**src/rtl/ssd1331_power_sequencer.sv**
```systemverilog
`timescale 1ns/1ps
// Power-up/power-down sequencer for an SSD1331 OLED panel: drives the supply and
// reset pins, streams the init command list, then forwards user bytes to the SPI transmitter.
module ssd1331_power_sequencer #(
    parameter int PWR_DLY    = 20,
    parameter int RES_CYCLES = 4,
    parameter int VCC_DLY    = 20
) (
    input  logic       i_SCK,
    input  logic       i_RST,
    input  logic       i_TX_VALID,
    input  logic [7:0] i_TX_DATA,
    input  logic       i_TX_DC,
    output logic       o_TX_READY,
    input  logic       i_PWR_DOWN,
    input  logic       i_SPI_CS,
    input  logic       i_SPI_FINAL_TX,
    output logic       o_SPI_START,
    output logic [7:0] o_SPI_DATA,
    output logic       o_SPI_DC,
    output logic       o_PMODEN,
    output logic       o_RES_N,
    output logic       o_VCCEN,
    output logic       o_READY
);

    localparam int PWR_EFF = (PWR_DLY < 1) ? 1 : PWR_DLY;
    localparam int RES_EFF = (RES_CYCLES < 1) ? 1 : RES_CYCLES;
    localparam int VCC_EFF = (VCC_DLY < 1) ? 1 : VCC_DLY;
    // PWR_WAIT starts counting at reset, so its first edge is the one that raises PMODEN.
    localparam logic [23:0] PWR_LIM = 24'(PWR_EFF);
    localparam logic [23:0] RES_LIM = 24'(RES_EFF - 1);
    localparam logic [23:0] VCC_LIM = 24'(VCC_EFF - 1);

    typedef enum logic [3:0] {
        PWR_WAIT, RES_LOW, RES_HIGH, INIT, VCC_WAIT,
        DISP_ON, READY, PD_CMD, PD_VCC, OFF
    } state_t;

    state_t      state_q, state_d;
    logic [23:0] cnt_q, cnt_d;
    logic [4:0]  idx_q, idx_d;
    logic        sent_q, sent_d;
    logic        tx_ok, bus_idle, issue, iss_dc, vccen_d;
    logic [7:0]  iss_data;

    function automatic logic [7:0] init_byte(input logic [3:0] i);
        case (i)
            4'd0:  init_byte = 8'hAE;  4'd1:  init_byte = 8'hA0;
            4'd2:  init_byte = 8'h72;  4'd3:  init_byte = 8'hA1;
            4'd4:  init_byte = 8'h00;  4'd5:  init_byte = 8'hA2;
            4'd6:  init_byte = 8'h00;  4'd7:  init_byte = 8'hA4;
            4'd8:  init_byte = 8'hA8;  4'd9:  init_byte = 8'h3F;
            4'd10: init_byte = 8'hAD;  4'd11: init_byte = 8'h8E;
            4'd12: init_byte = 8'hB0;  4'd13: init_byte = 8'h0B;
            4'd14: init_byte = 8'h87;  default: init_byte = 8'h06;
        endcase
    endfunction

    // Handshake: a user byte transfers on a posedge where i_TX_VALID and o_TX_READY are
    // both high; i_TX_VALID may be held across bytes, o_TX_READY never depends on it.
    assign tx_ok      = (i_SPI_CS | i_SPI_FINAL_TX) & ~o_SPI_START;
    assign bus_idle   = i_SPI_CS & ~o_SPI_START;
    assign o_READY    = (state_q == READY);
    assign o_TX_READY = (state_q == READY) & tx_ok & ~i_PWR_DOWN;

    always_comb begin
        state_d  = state_q;
        cnt_d    = cnt_q;
        idx_d    = idx_q;
        sent_d   = sent_q;
        issue    = 1'b0;
        iss_data = 8'h00;
        iss_dc   = 1'b0;
        case (state_q)
            PWR_WAIT: begin
                if (cnt_q == PWR_LIM) begin
                    state_d = RES_LOW;
                    cnt_d   = '0;
                end else cnt_d = cnt_q + 24'd1;
            end
            RES_LOW: begin
                if (cnt_q == RES_LIM) begin
                    state_d = RES_HIGH;
                    cnt_d   = '0;
                end else cnt_d = cnt_q + 24'd1;
            end
            RES_HIGH: begin
                // The edge that ends a wait also launches the first byte of the next state.
                if (cnt_q == RES_LIM) begin
                    state_d = INIT;
                    cnt_d   = '0;
                    idx_d   = 5'd0;
                    if (tx_ok) begin
                        issue    = 1'b1;
                        iss_data = init_byte(4'd0);
                        idx_d    = 5'd1;
                    end
                end else cnt_d = cnt_q + 24'd1;
            end
            INIT: begin
                if (idx_q[4]) begin
                    if (bus_idle) begin
                        state_d = VCC_WAIT;
                        cnt_d   = '0;
                    end
                end else if (tx_ok) begin
                    issue    = 1'b1;
                    iss_data = init_byte(idx_q[3:0]);
                    idx_d    = idx_q + 5'd1;
                end
            end
            VCC_WAIT: begin
                if (cnt_q == VCC_LIM) begin
                    state_d = DISP_ON;
                    cnt_d   = '0;
                    sent_d  = 1'b0;
                    if (tx_ok) begin
                        issue    = 1'b1;
                        iss_data = 8'hAF;
                        sent_d   = 1'b1;
                    end
                end else cnt_d = cnt_q + 24'd1;
            end
            DISP_ON: begin
                if (sent_q) begin
                    if (bus_idle) state_d = READY;
                end else if (tx_ok) begin
                    issue    = 1'b1;
                    iss_data = 8'hAF;
                    sent_d   = 1'b1;
                end
            end
            READY: begin
                if (i_PWR_DOWN) begin
                    state_d = PD_CMD;
                    sent_d  = 1'b0;
                end else if (i_TX_VALID && tx_ok) begin
                    issue    = 1'b1;
                    iss_data = i_TX_DATA;
                    iss_dc   = i_TX_DC;
                end
            end
            PD_CMD: begin
                if (sent_q) begin
                    if (bus_idle) begin
                        state_d = PD_VCC;
                        cnt_d   = '0;
                    end
                end else if (tx_ok) begin
                    issue    = 1'b1;
                    iss_data = 8'hAE;
                    sent_d   = 1'b1;
                end
            end
            PD_VCC: begin
                if (cnt_q == VCC_LIM) state_d = OFF;
                else cnt_d = cnt_q + 24'd1;
            end
            OFF:     ;
            default: state_d = PWR_WAIT;
        endcase
    end

    assign vccen_d = (state_d == VCC_WAIT) || (state_d == DISP_ON) ||
                     (state_d == READY) || (state_d == PD_CMD);

    always_ff @(posedge i_SCK or posedge i_RST) begin
        if (i_RST) begin
            state_q     <= PWR_WAIT;
            cnt_q       <= '0;
            idx_q       <= '0;
            sent_q      <= 1'b0;
            o_SPI_START <= 1'b0;
            o_SPI_DATA  <= 8'h00;
            o_SPI_DC    <= 1'b0;
            o_PMODEN    <= 1'b0;
            o_RES_N     <= 1'b1;
            o_VCCEN     <= 1'b0;
        end else begin
            state_q     <= state_d;
            cnt_q       <= cnt_d;
            idx_q       <= idx_d;
            sent_q      <= sent_d;
            o_SPI_START <= issue;
            if (issue) begin
                o_SPI_DATA <= iss_data;
                o_SPI_DC   <= iss_dc;
            end
            o_PMODEN <= (state_d != OFF);
            o_RES_N  <= (state_d != RES_LOW);
            o_VCCEN  <= vccen_d;
        end
    end

endmodule

```
**config.mk**
```make
export PLATFORM = asap7
export DESIGN_NAME = ssd1331_power_sequencer
export DESIGN_NICKNAME = d
export VERILOG_FILES = /design/src/rtl/ssd1331_power_sequencer.sv
export SDC_FILE = /design/constraint.sdc
export NUM_CORES = 1
export LEC_CHECK = 0
export BUFFER_PORTS_ARGS = -buffer_cell BUFx2_ASAP7_75t_R
export CORE_MARGIN = 1.2
export CORE_UTILIZATION = 50
export CORNER = BC
export DETAILED_ROUTE_END_ITERATION = 6
export PLACE_DENSITY = 0.84
export SLEW_MARGIN = 0
export SYNTH_ARGS = -nofsm -noshare
export SYNTH_HDL_FRONTEND = slang
export SYNTH_SLANG_ARGS = --single-unit
```
**constraint.sdc**
```tcl
# times in ps, capacitances in fF
create_clock -name i_SCK -period 250 [get_ports i_SCK]
set_input_delay 50 -clock i_SCK [delete_from_list [all_inputs] [get_ports i_SCK]]
set_output_delay 50 -clock i_SCK [all_outputs]
set_load 5 [all_outputs]
```
# == After elaboration in Yosys (flattened, before gate mapping) ==
# Memories as Yosys holds them, arrays and structs flattened.
# Index checks and enable logic that the tools add are counted.
# word_totals
reg_bits,47
rom_bits,128
input_bits,15
output_inout_bits,15
elab_cells,113
memories,1
# memory_table
name,depth,width,read_ports,rd_ports_with_merged_regs,write_ports,line,rtl
(no name shown),16,8,1,0,0,48,case (i)
# op_classes
addsub,2
eq_ne,26
n_mux,52
n_bitwise,7
n_reduce_logical,14
# op_table
op,count
2-to-1 mux 24 bit,7
case mux 24 bit (6 select lines),1
2-to-1 mux 8 bit,10
"== test 24 x 5 -> 1 bit, second input constant",2
2-to-1 mux 4 bit,12
case mux 8 bit (6 select lines),1
case mux 4 bit (10 select lines),1
"== test 4 x 3 -> 1 bit, second input constant",8
"adder 24 x 1 -> 24 bit, second input constant",1
"== test 24 x 2 -> 1 bit, second input constant",1
"!= test 2 bit, second input constant",8
2-to-1 mux 5 bit,3
2-to-1 mux 1 bit,14
case mux 5 bit (2 select lines),1
"== test 4 x 2 -> 1 bit, second input constant",2
"== test 4 bit, second input constant",2
AND reduction 4 bit,2
nonzero test 6 bit,1
"adder 5 x 1 -> 5 bit, second input constant",1
case mux 1 bit (5 select lines),1
bitwise AND 1 bit,4
"== test 4 x 1 -> 1 bit, second input constant",1
logical NOT 4 bit,1
"!= test 4 x 1 -> 1 bit, second input constant",1
other kinds (11),15

# == Logic depth before layout (Yosys ltp) ==
# Gate-level depths: netlist (run 1).
# logic_depth
depth_word,9
ltp_mapped,9
mapped_depth_nobuf,6

# == Worst setup path before layout (run 1) ==
# Ideal clock, no wire load.
# synth_path
path_kind,register to register
start,reg cnt_q[8]
end,reg cnt_q[14]
setup_ps,14.7
t_arrival_ps,232.0
required_time_ps,235.3
path_slack_ps,3.3
path_stages_with_launch,9
path_buffers,2
period_less_slack_ps,246.7
cell_sequence,DFFASRHQNx1 AND5x2 AND4x2 AND3x4 OR2x6 OR3x1 BUFx6f BUFx12f AND3x4
# synth_between
elab_chain_len,3
elab_cells_between_ends,11
classes_between,1 x add/sub; 4 x eq/ne; 5 x mux; 1 x reduce/logical
# synth_rtl
element,line,rtl
from (decl),41,"logic [23:0] cnt_q, cnt_d;"
from (signal assigned),182,cnt_q <= cnt_d;
adder 24 x 1 -> 24 bit (tied with other cells),-,
2-to-1 mux 24 bit (tied with other cells),77,if (cnt_q == PWR_LIM) begin
case mux 24 bit (6 select lines) / AND reduction 4 bit (equally long branches),-,
# Several ways; a longest one is shown, not always the timed one. The select of a mux whose other input is x is not followed.
# A chain may end at the register's enable or synchronous reset.

# == Worst setup path after layout (run 1) ==
# layout_path
start,reg cnt_q[9]
end,reg cnt_q[17]
# Same word-level chain as after synthesis.

==> results of run 1 <==
-- what timing repair did --
item	4_1_cts	5_1_grt
resized for setup	3	4
hold buffers	0	0
pin swaps	0	2
setup buffers	3	0
hold endpoints to repair	0	0
setup endpoints to repair	6	10
gates cloned	0	0
-- stage by stage --
stage               util (%)  total power, mW  instance area [sq um]
global placement       60.53           0.1994                  54.68
global route           61.84           0.3651                  55.86
CTS                    61.76           0.3557                  55.78
floorplan                  -           0.1914                  48.48
finish                 61.84           0.3538                  55.86
detailed placement     60.53           0.1994                  54.68
-- cell usage in the layout (no fill, tap or decap), drive strengths merged, types with 15 or more instances in the layout --
master     count
AO21          28
BUF           79
NAND2         15
TIEHI         46
DFFASRHQN     46
OR3           31
AND3          21
INV           33
AND2          18
AND4          17
-- logic make-up (layout without fill, tap and decap cells) --
kind of cell    count (synthesis)  in the layout
compound gates                 83             83
other cells                     1             46
buf+inv                        49            112
flops                          46             46
xor+xnor                       12             12
simple gates                  141            141
-- synth_stat cells (10+ instances only) --
master / count
OAI21x1: 13
AND3x1: 18
BUFx2: 14
AND4x1: 16
NOR2x1: 10
OR3x1: 30
AO32x1: 11
INVx1: 30
DFFASRHQNx1: 46
NAND2x1: 14
AO21x1: 28
-- critical path: stages (launching register included) --
cell,delay [ps]
DFFASRHQNx1,50
BUFx3,20
OR5x1,32
OR4x1,30
OR2x2,25
OR5x1,35
XOR2x2,27
AND2x4,13
-- cell type report --
type	count	area [sq um]	area share, %
multi-input cells	236	26.04	46.62
flip-flops and latches	46	17.44	31.22
repair buffers	73	6.153	11.02
well taps	70	2.041	3.654
tie cells	46	2.012	3.602
inverters	31	1.385	2.480
clock buffers	6	0.5978	1.070
clock inverters	2	0.1895	0.3393
-- path summary, 6_finish.rpt --
check	from	to	slack, ps	depth (start not counted)
worst min register to register	idx_q[4]$_DFFE_PP0P_	idx_q[4]$_DFFE_PP0P_	47	1
min in group asynchronous	i_RST	o_SPI_DC$_DFFE_PP0P_	25	2
worst max register to register	cnt_q[9]$_DFFE_PP0P_	cnt_q[17]$_DFFE_PP0P_	5	7
worst min-delay path	i_TX_DC	o_SPI_DC$_DFFE_PP0P_	19	2
worst max-delay path	cnt_q[9]$_DFFE_PP0P_	cnt_q[17]$_DFFE_PP0P_	5	7
max in group asynchronous	i_RST	cnt_q[16]$_DFFE_PP0P_	163	3
-- flip-flops by register name, indices dropped and copies added, names as in the netlist --
register and count:
o_SPI_DATA 8, state_q 4, o_SPI_DC 1, o_PMODEN 1, o_SPI_START 1, idx_q 5
sent_q 1, cnt_q 24, o_RES_N 1
-- routing by layer --
metal  vias to the layer above  part of all wire (%)  track usage [%]
M3                         271                    52            17.17
M1                        1376                     -                -
M4                          30                   9.2            1.433
M2                        2017                    36            18.02
M6                           0                     0                0
M7                           -                     0                0
M5                           0                   2.6            1.924
-- power groups by stage --
| stage | sequential (mW) | combinational [mW] | clock, mW |
|---|---|---|---|
| finish | 0.171 | 0.0228 | 0.160 |
| global route | 0.171 | 0.0243 | 0.169 |
| CTS | 0.171 | 0.0224 | 0.162 |
| detailed placement | 0.177 | 0.0223 | 0 |
| global placement | 0.177 | 0.0223 | 0 |
| floorplan | 0.177 | 0.0140 | 0 |
==> results.toml, run 1 <==
[run_status]
status = "finished, final reports clean"

[synth]
ys_top_cells_by_area = "DFFASRHQNx1, OR3x1, AO21x1"
ys_ff_latch = 46
synth_xor_area_share_pct = 4.138
synthArstFlopShare_pct = 100.0
synth_flop_cell = "DFFASRHQNx1"
yosys_warnings = 1
synth_comb_area_leader = "simple AND/OR/NAND/NOR gates"
syn_area_sq_um = 46.51
synth-simple-area-share_pct = 31.13
netlist_instances = 332
synth_compound_area_share_pct = 20.63
yosysTopAreaCell = "DFFASRHQNx1"
synth.avg_cell_area_sq_um = 0.1401
synth_top_area_share_pct = 37.49
synth_cell_types = 41
yosysSeqAreaShare_pct = 37.49
synthAdderAreaFrac_pct = 0

[placement]
gp_congestion = 0.5800
io_buffers = 29
dp_hpwl_um = 749.5
pre_cts_ws_ps = 6.019
place_inst = 499

[global_routing]
grt_pass1_wl_mm = 1.568
overflow = 0
grt.total_usage_pct = 7.989
grt_pass1_vias = 3325
grt_max_degree = 25

[detailed_routing]
antenna_left = 0
drc_errors = 0
viasPerCell = 7.243
routed_wl_um = 958
post_drt_wl_per_cell_um = 1.878
wl_m3_um = 501
wl_m2_um = 341
wl_m4_um = 88
vias = 3694
drt_pass1_iterations = 4
drtIter0Drc = 97

[floorplan]
dieWidth_um = 12.04
num_io_pins = 30
rows = 35
start_util_pct = 51.49
coreArea_sq_um = 90.32
fp.dieH_um = 12.04
dieArea_sq_um = 145.1

[cells_and_area]
nets = 454
area_delta_synth_final_pct = 20.09
antennaDiodeCount = 0
drive_gt1_share_pct = 35.00
fillers = 444
final-instance-count-excl-fill = 510

[power]
net-switching-power_uw = 115.0
comb_power_share_pct = 6.4
sequentialPowerShare_pct = 48.4
irDropWorstVdd_v = 0.002820
pwr-share-clk_pct = 45.1
powerDensity_mw_per_mm2 = 6335
p_int_uw = 238.8
sw_frac_of_total_pct = 32.50
p_leak_nw = 37.02

[setup_path]
critical_path_peak_fanout = 6
end_kind = "flip-flop"
cp-start-kind = "flip-flop"
cp.required_ps = 281
worstSetupPathType = "flip-flop to flip-flop"
crit_arrival_ps = 276

[timing]
hold_viol_final = 0
max_clock_freq_ghz = 4.078
timing.setup.tns_ps = 0
slew-limit-headroom_pct = 65.94
finalSetupViolations = 0
clock_skew_ps = 4.206
finalCriticalPeriod_ps = 245.2
finalCritPeriodShare_pct = 98.08
tightest_slew_ps = 109.0
rsz0062_at_grt = "yes"
slew_viol_final = 0
fin_hold_ws_ps = 19.36
layout_setup_ws_ps = 4.794

[cts]
htreeDepth = 2
cts_sinks = 46
clockBufferDepth = 2
path_clk_slew_ps = 32
clock_latency_ps = 43
cts_inserted_buffers = 5
cts_tree = "done"
clock-root-buffer = "BUFx2"

[worst_hold_path]
hold_path.class = "input port to flip-flop"

[run]
maxCapViolations = 0
(Power assumes the default switching activity.)
==> inputs of run 2 (changes only) <==
--- a/config.mk
+++ b/config.mk
@@ -5,12 +5,13 @@
 export SDC_FILE = /design/constraint.sdc
 export NUM_CORES = 1
 export LEC_CHECK = 0
+export ABC_AREA = 1
 export BUFFER_PORTS_ARGS = -buffer_cell BUFx2_ASAP7_75t_R
 export CORE_MARGIN = 1.2
 export CORE_UTILIZATION = 50
 export CORNER = BC
 export DETAILED_ROUTE_END_ITERATION = 6
-export PLACE_DENSITY = 0.84
+export PLACE_DENSITY = 0.83
 export SLEW_MARGIN = 0
 export SYNTH_ARGS = -nofsm -noshare
 export SYNTH_HDL_FRONTEND = slang
==> run 2 against run 1 <==
Register-to-register slack improved by 2 ps. Power is 11% higher. Core utilization decreased by 2.9 points. Via count grew 10%. Clock skew shrank 1.4 ps. Count of clock-buffer cells in the layout rose by 1. Sequential share of layout area fell by 4.8 points. Highest routed layer unchanged.
==> results.toml, run 2 <==
[run_status]
status = "finished, final reports clean"

[power]
total_power_uw = 392.3
powerDensity_mw_per_mm2 = 5946
p_leak_nw = 42.35
irDropWorstVdd_v = 0.002545

[cts]
htreeDepth = 2
cts_tree = "done"
clock-root-buffer = "BUFx4"
path_clk_slew_ps = 21
cts_inserted_buffers = 5
clockBufferDepth = 2
hold_buffers = 0
cts_sinks = 46
clock_latency_ps = 44

[detailed_routing]
viasPerCell = 6.397
antenna_left = 0
wl_m2_um = 368
drc_errors = 0
vias = 4075
routed_wl_mm = 1.042
wl_m3_um = 571
wl_m4_um = 84
drt_pass1_iterations = 4
post_drt_wl_per_cell_um = 1.636
drtIter0Drc = 57

[synth]
synth-simple-area-share_pct = 38.70
synth_compound_area_share_pct = 17.38
synth.avg_cell_area_sq_um = 0.1236
synthArstFlopShare_pct = 100.0
synth_flop_cell = "DFFASRHQNx1"
synth.most_common_cell = "NAND2x1"
synth_top_area_share_pct = 30.35
yosysTopAreaCell = "DFFASRHQNx1"
ys_ff_latch = 46
synth_cell_types = 35
synth_xor_area_share_pct = 5.329
yosysSeqAreaShare_pct = 30.35
ys_top_cells_by_area = "DFFASRHQNx1, NAND2x1, NOR2x1"
synthAdderAreaFrac_pct = 0
netlist_instances = 465
synth_common_cells = "NAND2x1, INVx1, NOR2x1"
synth_comb_area_leader = "simple AND/OR/NAND/NOR gates"
syn_area_sq_um = 57.46
yosys_warnings = 1

[cells_and_area]
fin_area_sq_um = 65.97
top_register = "cnt_q"
final_core_util_pct = 58.90
drive_gt1_share_pct = 24.33
top_regs = "cnt_q: 24 flops, o_SPI_DATA: 8 flops, idx_q: 5 flops"
area_delta_synth_final_pct = 14.82
nets = 573
antennaDiodeCount = 0
final_common_cell = "NAND2x1"
final-instance-count-excl-fill = 637
most-common-layout-cells = "NAND2x1, INVx1, NOR2x1, DFFASRHQNx1, TIEHIx1"
largest_reg_flops = 24

[timing]
max_clock_freq_ghz = 4.093
fin_hold_ws_ps = 17.05
slew-limit-headroom_pct = 73.05
timing.setup.tns_ps = 0
layout_setup_ws_ps = 5.675
finalSetupViolations = 0
slew_viol_final = 0
tightest_slew_ps = 86.24
finalCriticalPeriod_ps = 244.3
finalCritPeriodShare_pct = 97.73
hold_viol_final = 0
clock_skew_ps = 2.772

[floorplan]
fp.dieH_um = 13.12
dieArea_sq_um = 172.1
rows = 39
coreArea_sq_um = 112.0
dieWidth_um = 13.12
start_util_pct = 51.30
num_io_pins = 30

[setup_path]
rr_worst_depth = 9
cp-start-kind = "flip-flop"
reg2reg_to = "cnt_q[1]$_DFFE_PP0P_"
cp.required_ps = 200
crit_chain = "INVx3 -> NAND2x2 -> NOR2x1 -> AND3x2 -> NAND2x1 -> INVx2 -> BUFx6f"
crit_start = "state_q[2]$_DFF_PP0_"
r2r_slack_ps = 7
critical_path_peak_fanout = 6
crit_end = "o_TX_READY"
slowest_delay_ps = 51
end_kind = "output port"
worstSetupPathType = "flip-flop to output port"
cp_slowest_cell = "DFFASRHQNx1"
r2r_start = "state_q[3]$_DFF_PP0_"
crit_arrival_ps = 194

[global_routing]
grt.total_usage_pct = 7.449
grt_pass1_vias = 3911
grt_pass1_wl_mm = 1.759
overflow = 0
grt_max_degree = 25

[worst_hold_path]
hold_path.class = "input port to flip-flop"

[placement]
pre_cts_ws_ps = 11.32
io_buffers = 29
gp_congestion = 0.5511
dp_hpwl_um = 854.1
dpl_cell_area_sq_um = 64.62
place_inst = 627

[run]
maxCapViolations = 0
[run 2: changes by cell type after synthesis, sizes merged, moves of 10 or more]
cell   previous run  this run
AND4             17         4
AO32             11         0
AOI21             5        19
INV              31        65
NAND2            15       102
NAND3             0        10
NOR2             11        62
OAI21            13        31
OR2              10         0
OR3              31         2
[run 2: logic make-up after synthesis]
group                     count (synthesis)
and+or+nand+nor                         228
AOI/OAI and AO/OA                        89
buffers and inverters                    82
DFF                                      46
xor gates and xnor gates                 19
other                                     1
[run 2: area by class of cell]
class	count	area, sq um
Timing Repair Buffer	58	4.928
Tie cell	46	2.012
Clock inverter	1	0.08748
Fill cell	602	46.04
Tap cell	78	2.274
Multi-Input combinational cell	336	35.30
Clock buffer	7	0.9185
Inverter	65	3.018
Sequential cell	46	17.44
[run 2: power by group]
group	switching [mW]	leakage [nW]	internal, mW
Clock	0.0941	0.826	0.0955
Combinational	0.0174	36.4	0.00593
Sequential	0	5.09	0.179
Total	0.112	42.3	0.281
[run 2: how the worst min path moves through the flow]
stage / start / endpoint / slack, ps / depth (start not counted)
after global routing: i_TX_DATA[6] / o_SPI_DATA[6]$_DFFE_PP0P_ / 16 / 3
final: i_TX_DATA[6] / o_SPI_DATA[6]$_DFFE_PP0P_ / 17 / 3
after CTS: i_TX_DATA[6] / o_SPI_DATA[6]$_DFFE_PP0P_ / 17 / 3
after detailed placement: o_SPI_DC$_DFFE_PP0P_ / o_SPI_DC$_DFFE_PP0P_ / 38 / 1
after floorplan: o_SPI_DC$_DFFE_PP0P_ / o_SPI_DC$_DFFE_PP0P_ / 37 / 1
after global placement: o_SPI_DC$_DFFE_PP0P_ / o_SPI_DC$_DFFE_PP0P_ / 39 / 1
[run 2: what timing repair did]
item | CTS | global route
setup endpoints to repair | 1 | 10
pin swaps | 0 | 3
gates resized for setup | 0 | 5
setup buffers | 1 | 1
[run 2: critical path: cells and delay by family (launching register included)]
family                 cells  cell delay (ps)
DFF                        1               51
and+or+nand+nor            4               61
buffers and inverters      3               36
[run 2: per-layer routing]
layer | vias to the layer above | part of all wire [%] | track usage (%)
M1 | 1613 | - | -
M2 | 2249 | 35 | 15.79
M3 | 192 | 55 | 16.82
M4 | 21 | 8.1 | 1.824
M5 | 0 | 1.6 | 1.344
M6 | 0 | 0 | 0
M7 | - | 0 | 0
==> inputs of run 3 (changes only) <==
--- a/config.mk
+++ b/config.mk
@@ -11,6 +11,7 @@
 export CORE_UTILIZATION = 50
 export CORNER = BC
 export DETAILED_ROUTE_END_ITERATION = 6
+export MAX_ROUTING_LAYER = M5
 export PLACE_DENSITY = 0.83
 export SLEW_MARGIN = 0
 export SYNTH_ARGS = -nofsm -noshare
==> run 3 against run 2 <==
Sequential share of layout area stayed put. Critical path depth stayed put. Count of clock-buffer cells in the layout fell by 1. Wire length grew 0.29%. Final area unchanged. Power shrank 6.6%. Worst hold slack lost 0.45 ps. Via count fell by 1.2%. Combinational power about the same. Global-route usage increased by 2.4 points. Register-to-register slack improved by 2 ps. Largest cell class unchanged. Highest routed layer unchanged.
==> results.toml, run 3 (same netlist as run 2, synthesis figures left out) <==
[timing]
slew_viol_final = 0
finalCriticalPeriod_ps = 242.5
slew-limit-headroom_pct = 72.29
layout_setup_ws_ps = 7.525
finalCritPeriodShare_pct = 96.99
clock_skew_ps = 3.854
max_clock_freq_ghz = 4.124
finalSetupViolations = 0
rsz0062_at_grt = "no"
timing.setup.tns_ps = 0
tightest_slew_ps = 88.67
hold_viol_final = 0
fin_hold_ws_ps = 16.61

[cts]
clock-root-buffer = "BUFx4"
cts_sinks = 46
clockBufferDepth = 2
cts_inserted_buffers = 5
hold_buffers = 0
htreeDepth = 2
clock_latency_ps = 44
cts_tree = "done"
path_clk_slew_ps = 20

[cells_and_area]
nets = 575
final-instance-count-excl-fill = 639
most-common-layout-cells = "NAND2x1, INVx1, NOR2x1, DFFASRHQNx1, TIEHIx1"
top_register = "cnt_q"
drive_gt1_share_pct = 24.60
antennaDiodeCount = 0
top_regs = "cnt_q: 24 flops, o_SPI_DATA: 8 flops, idx_q: 5 flops"
largest_reg_flops = 24
final_common_cell = "NAND2x1"
area_delta_synth_final_pct = 14.82

[power]
net-switching-power_uw = 110.6
sequentialPowerShare_pct = 49.0
irDropWorstVdd_v = 0.002569
sw_frac_of_total_pct = 30.19
pwr-share-clk_pct = 44.6
p_leak_nw = 42.47
powerDensity_mw_per_mm2 = 5551
comb_power_share_pct = 6.4
p_int_uw = 255.7

[setup_path]
crit_family = "simple AND/OR/NAND/NOR gates"
end_kind = "output port"
cp_slowest_cell = "DFFASRHQNx1"
cp.required_ps = 200
crit_arrival_ps = 192
slowest_delay_ps = 50
worstSetupPathType = "flip-flop to output port"
crit_chain = "INVx3 -> NAND2x2 -> NOR2x1 -> AND3x2 -> NAND2x1 -> INVx2 -> BUFx6f"
critical_path_peak_fanout = 5
cp_num_buf_inv = 3
cp-start-kind = "flip-flop"

[detailed_routing]
vias = 4025
antenna_left = 0
drtIter0Drc = 64
drc_errors = 0
routed_wl_mm = 1.045
post_drt_wl_per_cell_um = 1.635
drt_pass1_iterations = 3
viasPerCell = 6.299

[placement]
dp_hpwl_um = 863
place_inst = 627
pre_cts_ws_ps = 11.73
io_buffers = 29
gp_congestion = 0.6192

[floorplan]
coreArea_sq_um = 112.0
start_util_pct = 51.30
dieWidth_um = 13.12
num_io_pins = 30
rows = 39
fp.dieH_um = 13.12
dieArea_sq_um = 172.1

[global_routing]
m2_usage_pct = 16.15
m3_usage_pct = 17.00
grt_pass1_vias = 3956
grt.total_usage_pct = 9.837
grt_max_degree = 25
m4_usage_pct = 1.418
overflow = 0
grt.busiest_layer = "M3"
grt_pass1_wl_mm = 1.779

[run_status]
status = "finished, final reports clean"

[worst_hold_path]
hold_path.class = "input port to flip-flop"

[run]
maxCapViolations = 0
[run 3: cell types whose count changed in the layout (fill, tap and decap cells not counted)]
cell / change
BUFx3: +2
INVx3: +2
INVx4: -1
BUFx12: -1
[run 3: worst register-to-register path, stage by stage, from the launching register on]
cell,delay (ps)
DFFASRHQNx1,50
BUFx3,19
NAND2x1,14
INVx1,15
AND3x1,28
OAI21x1,14
NAND2x1,12
NOR2x1,9
NAND2x1,19
BUFx6f,22
NAND2x1,16
OAI21x1,10
[run 3: area by class of cell]
type	instances	area, sq um
multi-input cells	336	35.30
well taps	78	2.274
fillers	577	46.04
inverters	65	3.018
flip-flops and latches	46	17.44
clock inverters	2	0.1458
tie cells	46	2.012
clock buffers	6	0.6853
repair buffers	60	5.103
[run 3: power by group through the flow]
| stage | clock network, mW | registers (mW) | logic [mW] |
|---|---|---|---|
| global placement | 0 | 0.185 | 0.0230 |
| CTS | 0.167 | 0.179 | 0.0233 |
| global route | 0.174 | 0.179 | 0.0253 |
| detailed placement | 0 | 0.185 | 0.0233 |
| finish | 0.163 | 0.179 | 0.0236 |
| floorplan | 0 | 0.186 | 0.0150 |
[run 3: what timing repair did]
action,4_1_cts,5_1_grt
setup endpoints to repair,1,9
pin swaps,0,4
resized for setup,1,4
setup buffers,1,3
[run 3: layer usage]
layer  share of wire, %  wire length [um]
M4                  7.0                73
M7                    0                 0
M3                   54               569
M5                  2.1                22
M2                   36               379
M6                    0                 0
[run 3: path summary, 6_finish.rpt]
kind | startpoint | end | slack [ps] | depth (start not counted)
worst max register to register | state_q[2]$_DFF_PP0_ | cnt_q[7]$_DFFE_PP0P_ | 9 | 11
min in group asynchronous | i_RST | cnt_q[10]$_DFFE_PP0P_ | 21 | 2
worst min register to register | o_SPI_DC$_DFFE_PP0P_ | o_SPI_DC$_DFFE_PP0P_ | 39 | 1
worst min-delay path | i_TX_DC | o_SPI_DC$_DFFE_PP0P_ | 17 | 3
worst max-delay path | state_q[2]$_DFF_PP0_ | o_TX_READY | 8 | 7
max in group asynchronous | i_RST | state_q[1]$_DFF_PP0_ | 166 | 3
[run 3: metrics by stage]
stage	cell area [sq um]	utilization, %	power (mW)
2_1_floorplan	59.43	-	0.2006
3_3_place_gp	64.62	57.69	0.2082
3_5_place_dp	64.62	57.69	0.2085
4_1_cts	65.55	58.52	0.3699
5_1_grt	65.97	58.90	0.3786
6_report	65.97	58.90	0.3663
